==> src/rtl/y86_pkg.sv <==
// Shared Y86-64 pipeline encodings and the execute-register payload type.
// Imported by every pipe stage so icode/stat/register-ID constants stay in one place.
package y86_pkg;

    localparam logic [3:0] IHALT   = 4'h0;
    localparam logic [3:0] INOP    = 4'h1;
    localparam logic [3:0] IRRMOVQ = 4'h2;
    localparam logic [3:0] IIRMOVQ = 4'h3;
    localparam logic [3:0] IRMMOVQ = 4'h4;
    localparam logic [3:0] IMRMOVQ = 4'h5;
    localparam logic [3:0] IOPQ    = 4'h6;
    localparam logic [3:0] IJXX    = 4'h7;
    localparam logic [3:0] ICALL   = 4'h8;
    localparam logic [3:0] IRET    = 4'h9;
    localparam logic [3:0] IPUSHQ  = 4'hA;
    localparam logic [3:0] IPOPQ   = 4'hB;

    localparam logic [3:0] RNONE   = 4'hF;

    localparam logic [2:0] SAOK    = 3'd1;
    localparam logic [2:0] SADR    = 3'd2;
    localparam logic [2:0] SINS    = 3'd3;
    localparam logic [2:0] SHLT    = 3'd4;

    typedef struct packed {
        logic [2:0]  stat;
        logic [3:0]  icode;
        logic [3:0]  ifun;
        logic [63:0] valC;
        logic [63:0] valA;
        logic [63:0] valB;
        logic [3:0]  dstE;
        logic [3:0]  dstM;
        logic [3:0]  srcA;
        logic [3:0]  srcB;
    } e_reg_t;

    // A bubble is a harmless nop that writes no register and reads none.
    function automatic e_reg_t e_bubble();
        e_reg_t b;
        b.stat  = SAOK;
        b.icode = INOP;
        b.ifun  = 4'h0;
        b.valC  = 64'h0;
        b.valA  = 64'h0;
        b.valB  = 64'h0;
        b.dstE  = RNONE;
        b.dstM  = RNONE;
        b.srcA  = RNONE;
        b.srcB  = RNONE;
        return b;
    endfunction

endpackage

==> src/rtl/pipe_ctrl.sv <==
// Pipeline hazard control: load-use, branch mispredict and return handling.
// Purely combinational; drives stall/bubble requests for fetch, decode and execute.
module pipe_ctrl
    import y86_pkg::*;
(
    input  logic [3:0] D_icode,
    input  logic [3:0] E_icode,
    input  logic [3:0] M_icode,
    input  logic [3:0] E_dstM,
    input  logic [3:0] d_srcA,
    input  logic [3:0] d_srcB,
    input  logic       e_Cnd,
    output logic       F_stall,
    output logic       D_stall,
    output logic       D_bubble,
    output logic       E_bubble
);

    logic load_use_s;
    logic mispredict_s;
    logic ret_pending_s;

    // Hazard detection terms; a bubble in E (INOP, dstM=RNONE) clears both E-based terms.
    always_comb begin
        load_use_s    = 1'b0;
        mispredict_s  = 1'b0;
        ret_pending_s = 1'b0;
        if (((E_icode == IMRMOVQ) || (E_icode == IPOPQ)) && (E_dstM != RNONE) &&
            ((E_dstM == d_srcA) || (E_dstM == d_srcB))) begin
            load_use_s = 1'b1;
        end else begin
            load_use_s = 1'b0;
        end
        if ((E_icode == IJXX) && (e_Cnd == 1'b0)) begin
            mispredict_s = 1'b1;
        end else begin
            mispredict_s = 1'b0;
        end
        if ((D_icode == IRET) || (E_icode == IRET) || (M_icode == IRET)) begin
            ret_pending_s = 1'b1;
        end else begin
            ret_pending_s = 1'b0;
        end
    end

    // Stall/bubble requests; load-use suppresses the ret bubble so the stalled decode keeps its instruction.
    always_comb begin
        F_stall  = load_use_s | ret_pending_s;
        D_stall  = load_use_s;
        D_bubble = mispredict_s | (ret_pending_s & ~load_use_s);
        E_bubble = mispredict_s | load_use_s;
    end

endmodule

==> src/rtl/execute_reg.sv <==
// Y86-64 execute pipeline register with integrated hazard control.
// Captures decode outputs every edge, or loads a nop bubble on load-use/mispredict.
module execute_reg
    import y86_pkg::*;
(
    input  logic        clk,
    input  logic        rst,
    input  logic [2:0]  D_stat,
    input  logic [3:0]  D_icode,
    input  logic [3:0]  D_ifun,
    input  logic [63:0] D_valC,
    input  logic [63:0] d_valA,
    input  logic [63:0] d_valB,
    input  logic [3:0]  d_dstE,
    input  logic [3:0]  d_dstM,
    input  logic [3:0]  d_srcA,
    input  logic [3:0]  d_srcB,
    input  logic        e_Cnd,
    input  logic [3:0]  M_icode,
    output logic [2:0]  E_stat,
    output logic [3:0]  E_icode,
    output logic [3:0]  E_ifun,
    output logic [63:0] E_valC,
    output logic [63:0] E_valA,
    output logic [63:0] E_valB,
    output logic [3:0]  E_dstE,
    output logic [3:0]  E_dstM,
    output logic [3:0]  E_srcA,
    output logic [3:0]  E_srcB,
    output logic        F_stall,
    output logic        D_stall,
    output logic        D_bubble
);

    e_reg_t e_q;
    e_reg_t e_d;
    e_reg_t d_in_s;
    logic   e_bubble_s;

    pipe_ctrl u_pipe_ctrl (
        .D_icode  (D_icode),
        .E_icode  (e_q.icode),
        .M_icode  (M_icode),
        .E_dstM   (e_q.dstM),
        .d_srcA   (d_srcA),
        .d_srcB   (d_srcB),
        .e_Cnd    (e_Cnd),
        .F_stall  (F_stall),
        .D_stall  (D_stall),
        .D_bubble (D_bubble),
        .E_bubble (e_bubble_s)
    );

    // Gather the decode-stage fields into the register payload.
    always_comb begin
        d_in_s.stat  = D_stat;
        d_in_s.icode = D_icode;
        d_in_s.ifun  = D_ifun;
        d_in_s.valC  = D_valC;
        d_in_s.valA  = d_valA;
        d_in_s.valB  = d_valB;
        d_in_s.dstE  = d_dstE;
        d_in_s.dstM  = d_dstM;
        d_in_s.srcA  = d_srcA;
        d_in_s.srcB  = d_srcB;
    end

    // Next-state select: E never stalls, it either captures or bubbles.
    always_comb begin
        e_d = d_in_s;
        if (e_bubble_s) begin
            e_d = e_bubble();
        end else begin
            e_d = d_in_s;
        end
    end

    // Execute register; reset forces the bubble immediately.
    always_ff @(posedge clk or posedge rst) begin
        if (rst) begin
            e_q <= e_bubble();
        end else begin
            e_q <= e_d;
        end
    end

    assign E_stat  = e_q.stat;
    assign E_icode = e_q.icode;
    assign E_ifun  = e_q.ifun;
    assign E_valC  = e_q.valC;
    assign E_valA  = e_q.valA;
    assign E_valB  = e_q.valB;
    assign E_dstE  = e_q.dstE;
    assign E_dstM  = e_q.dstM;
    assign E_srcA  = e_q.srcA;
    assign E_srcB  = e_q.srcB;

endmodule

==> config.mk <==
export PLATFORM = ihp-sg13g2
export DESIGN_NAME = execute_reg
export DESIGN_NICKNAME = d
export VERILOG_FILES = /design/src/rtl/y86_pkg.sv /design/src/rtl/pipe_ctrl.sv /design/src/rtl/execute_reg.sv
export SDC_FILE = /design/constraint.sdc
export NUM_CORES = 1
export LEC_CHECK = 0
export ABC_AREA = 0
export ABC_CLOCK_PERIOD_IN_PS = 6960
export BUFFER_PORTS_ARGS = -buffer_cell sg13g2_buf_2
export CAP_MARGIN = 10
export CORE_MARGIN = 20
export CORE_UTILIZATION = 48
export CTS_CLUSTER_DIAMETER = 60
export CTS_CLUSTER_SIZE = 5
export DETAILED_ROUTE_END_ITERATION = 6
export PLACE_DENSITY = 0.82
export SYNTH_ARGS = -nofsm -noshare
export SYNTH_HDL_FRONTEND = slang
export SYNTH_SLANG_ARGS = --single-unit
==> constraint.sdc <==
create_clock -name clk -period 6.96 [get_ports clk]
set_input_delay 1.392 -clock clk [delete_from_list [all_inputs] [get_ports clk]]
set_output_delay 1.392 -clock clk [all_outputs]
set_load 0.01 [all_outputs]
Word level (Yosys, flattened, before mapping):

Cells that the tools add are included.

* word-level logic and storage cells: 36
* ROM bits: 0
* memory bits (writable): 0
* register bits after elaboration: 219
* latch bits: 0
* output and inout bits: 222
* memories: 0

* div/mod/pow operators: 0
* reduce and logical (&&, ||, !) cells: 7
* bitwise gates (word level): 6
* $add $sub $neg: 0
* multipliers: 0
* order comparisons: 0
* equality and inequality tests: 9
* shifts and indexed selects: 0
* muxes and demuxes: 4

Operator list (number)
* 2-to-1 mux 219 bit: 1
* == test 4 bit, second input constant: 4
* == test 4 x 3 -> 1 bit, second input constant: 2
* == test 4 bit: 2
* logical OR 1 bit: 4
* != test 4 bit, second input constant: 1
* logical AND 1 bit: 3
* 2-to-1 mux 1 bit: 3
* bitwise OR 1 bit: 3
* NOT 1 bit: 2
* AND 1 bit: 1

Depth between registers and ports, before layout:

* word-level depth: 8
* depth in mapped cells: 7
* mapped depth without buffers: 4

Hierarchy:

Synthesis repeated with hierarchy kept, for this count alone.

* cells, all modules: 510
* area total of the unflattened synthesis: 13747.7 µm²

By module, submodules not included
* execute_reg: times used 1, sequential area each 10728.5 µm², area an instance 13441.1 µm², cells each 482
* pipe_ctrl: times used 1, sequential area each 0.0 µm², area an instance 306.6 µm², cells each 28

Least setup slack after synthesis:

OpenSTA, ideal clock, no wires.

* kind: input port to output port
* start: input d_srcB[3]
* end: output F_stall
* stages on the path: 6
* arrival time: 2108 ps
* path slack: 3460 ps
* path buffers: 2
* cells stage by stage: xor2_1 nand4_1 a221oi_1 buf_4 buf_16 nand2b_1

* word-level cells in the longest chain between the ends: 5

RTL lines
* start: declaration: line execute_reg.sv:17 `input logic [3:0] d_srcB,`
* == test 4 bit: line pipe_ctrl.sv:29 `((E_dstM == d_srcA) || (E_dstM == d_srcB))) begin`
* logical OR 1 bit: line pipe_ctrl.sv:29
* logical AND 1 bit: line pipe_ctrl.sv:28 `if (((E_icode == IMRMOVQ) || (E_icode == IPOPQ)) && (E_dstM != RNONE) &&`
* 2-to-1 mux 1 bit: line pipe_ctrl.sv:28
* bitwise OR 1 bit: line pipe_ctrl.sv:48 `F_stall = load_use_s | ret_pending_s;`
* end: declaration: line execute_reg.sv:30 `output logic F_stall,`

Every way passes these cells.

Worst setup path in the final report:

* start: input d_srcB[1]
* end: output F_stall

Same word-level chain as after synthesis.

==> results summary <==
The flow ran to the end, and the final reports show no timing, DRC or antenna violations. The via-per-instance ratio is 5.17. The die covers 0.0492 mm^2. The final period utilization is 0.553. The maximum VDD drop is 0.00223 V. The finished layout holds 1,320 standard cells, fillers aside. The repair_antennas step left the layout with diodes totalling 0. The tightest min-delay check is of the register to register type. The total negative setup slack is 0 ns.

The clock skew after layout is 0.00693 ns. The number of levels in the clock H-tree came out at 3. The number of nets in the finished design came out at 1,540. The critical path required time is 5.57 ns.

The post-synth net total is 980. The max-fanout violation count is 0. The initial standard-cell utilization of the core is 0.492. The sequential element share of the synthesized area came out at 0.676. The cell area after synthesis is 0.0159 mm^2.

The number of max-cap violations is 0. The number of primary I/O pins came out at 448. The count of port buffers added during placement came out at 447.

The final-report hold violation count is 0. The first detailed-routing pass took 4 iterations. Based on the critical path, the design can be clocked at up to 0.260 GHz. The number of global-route vias before repair is 6,995.

For the worst setup path, the data arrival time is 2.45 ns. The violation count after the first detailed-route iteration is 309. The post-CTS setup repair buffer count came out at 0. The detailed-route DRC error count came out at 0. The Metal4 wirelength from detailed routing came out at 950 um.

For the pin with the worst max-slew slack, the measured transition is 0.529 ns. Setup repair after global routing left no endpoint under its margin. The worst setup path is captured at a primary output.

The count of hold buffers inserted by post-cts repair came out at 0. The total overflow reported by the global router came out at 0. Once detail routing completed, the nets flagged for antenna violations numbered 0.

The finished cells cover 0.0220 mm^2. The maximum number of pins on one net before global-route repair is 9. The routability congestion estimate from global placement came out at 0.610. The die is 222 um wide. The startpoint of the worst-slack reg-to-reg timing path is E_dstM[1].

In this run, synthesis produced a sequential element count of 219. The number of well taps is 0. The synthesis-to-finish area growth came out at 38.5%. The worst setup path is of the input pin to primary output kind. In this run the tightest slew margin relative to its limit is 0.789. The count of distinct cell types in the synthesized netlist is 20. The flop-to-flop setup slack is 4.38 ns. The number of sinks on the clock net is 219. The sum of net half-perimeters after detailed placement is 32,900 um. After synthesis, the mean cell area works out to 21.1 um^2. Detailed routing inserted a total of 6,828 vias. The launching element of the worst setup path is d_srcB[1]. The clock period could shrink to 3.85 ns.

The global-route wire length before repair is 57,200 um. Counting along the longest clock path gives a buffer depth of 3. The count of synthesis-stage warnings from yosys is 1.

The hold slack is 0.568 ns. Once placement completed, the tool counted placed cells totaling 1,257. The quantity of gates resized following cts is 0. The length of routed wiring on Metal2 came out at 22,600 um. Of all nets on the critical path, the largest fanout is 7.

After floorplanning, the core was divided into 47 placement rows. At the later pin of the worst-skew pair, clock insertion delay measures 0.31 ns. The utilization after layout came out at 0.682. The initial antenna violation count came to 0. The commonest non-fill, non-tap cell in the layout is sg13g2_buf_2. In this run the static leakage power is 853 nW. Of the cells placed in the final design, the portion with a size suffix greater than 1 is 0.460. The final routed wirelength across all metal layers is 40,800 um.

Setup violations remaining at the end of the flow were counted as 0. The length of routed Metal3 wiring is 17,200 um. The average wire per cell in the routed design is 30.9 um. The worst setup path is launched from an input pin. In this run the critical register-to-register path is captured at E_valC[5]. The power density of the placed cells came out at 162 mW/mm^2.

The max-slew violation count is 0. The critical path ends at F_stall. The path depth of the worst reg2reg path is 12. In the global route stage, overall resource usage came out at 0.106. The number of standard cells after synthesis came out at 754. The number of buffers created by CTS is 55.

In this run the clock root is driven by a sg13g2_buf_8. TritonCTS built the clock tree. In the layout the commonest cells are sg13g2_buf_2, sg13g2_dfrbpq_1, sg13g2_nand2_1, sg13g2_nor2_1, sg13g2_buf_1. The clock-pin transition on the worst setup and hold timing paths is 0.02 ns.

The core box area came out at 0.0322 mm^2. In this run the vertical extent of the chip is 222 um. After detailed placement, the total cell area comes to 0.0195 mm^2.
## final cells by class
type | count | area (um^2)
multi-input combinational | 463 | 3860
timing repair buffer | 553 | 4820
sequential | 219 | 10700
fill | 1442 | 10200
clock inverter | 4 | 23.6
inverter | 22 | 120
clock buffer | 59 | 2440
## worst min-delay path by stage
stage                     from         end  slack (ns)  cells after the start
finish              E_icode[1]  E_icode[0]        0.57                      3
global route        E_icode[1]  E_icode[0]        0.58                      3
CTS                 E_icode[1]  E_icode[0]        0.57                      3
detailed placement  E_icode[1]  E_icode[0]        0.55                      3
global placement    E_icode[1]  E_icode[0]        0.52                      3
floorplan           E_icode[0]   E_stat[2]        0.60                      5
## cell families after synthesis
kind of cell,Yosys count,synth area share
AO/OA/AOI/OAI,2,0.00149
XOR/XNOR,8,0.00732
buffers and inverters,72,0.0810
flip-flops,219,0.676
AND/OR/NAND/NOR,453,0.234
## routing by layer
metal	track usage	vias to the layer above	part of all wire
Metal1	-	3580	-
Metal2	0.278	3130	0.55
Metal3	0.157	114	0.42
Metal4	0.00181	4	0.023
Metal5	0	-	0.00076
## power breakdown
part	internal, mW	switching, mW
Clock	1.11	0.438
Sequential	1.76	0.0163
Combinational	0.105	0.122
## through the flow
stage	power [mW]	setup slack [ns]
2_1_floorplan	1.90	1.65
4_1_cts	3.57	3.16
3_5_place_dp	2.01	3.17
6_report	3.55	3.11
5_1_grt	3.64	3.05
3_3_place_gp	2.00	3.16
## Yosys cell counts (all sizes together)
library cell,number,area [um^2]
or2,1,9.07
a221oi,1,14.5
nand4,2,21.8
nor3,2,18.1
a21oi,1,9.07
dfrbpq,219,10700
nor2b,1,9.07
nor4,3,32.7
nand3,1,9.07
xor2,8,116
buf,50,1170
inv,22,120
nand2,203,1470
nand3b,1,12.7
nand2b,19,172
nor2,220,1960
## registers in the layout (all words and copies together), names as in the netlist
name,cells
E_ifun,4
E_srcB,4
E_dstM,4
E_valA,64
E_stat,3
E_valB,64
E_dstE,4
E_valC,64
E_srcA,4
E_icode,4
## critical path, cell delays in order
cell,delay (ns)
sg13g2_buf_2,0.07
sg13g2_xor2_1,0.12
sg13g2_nand4_1,0.12
sg13g2_a221oi_1,0.48
sg13g2_nand2b_1,0.17
sg13g2_buf_2,0.09
Power figures use the tool's default switching activity.
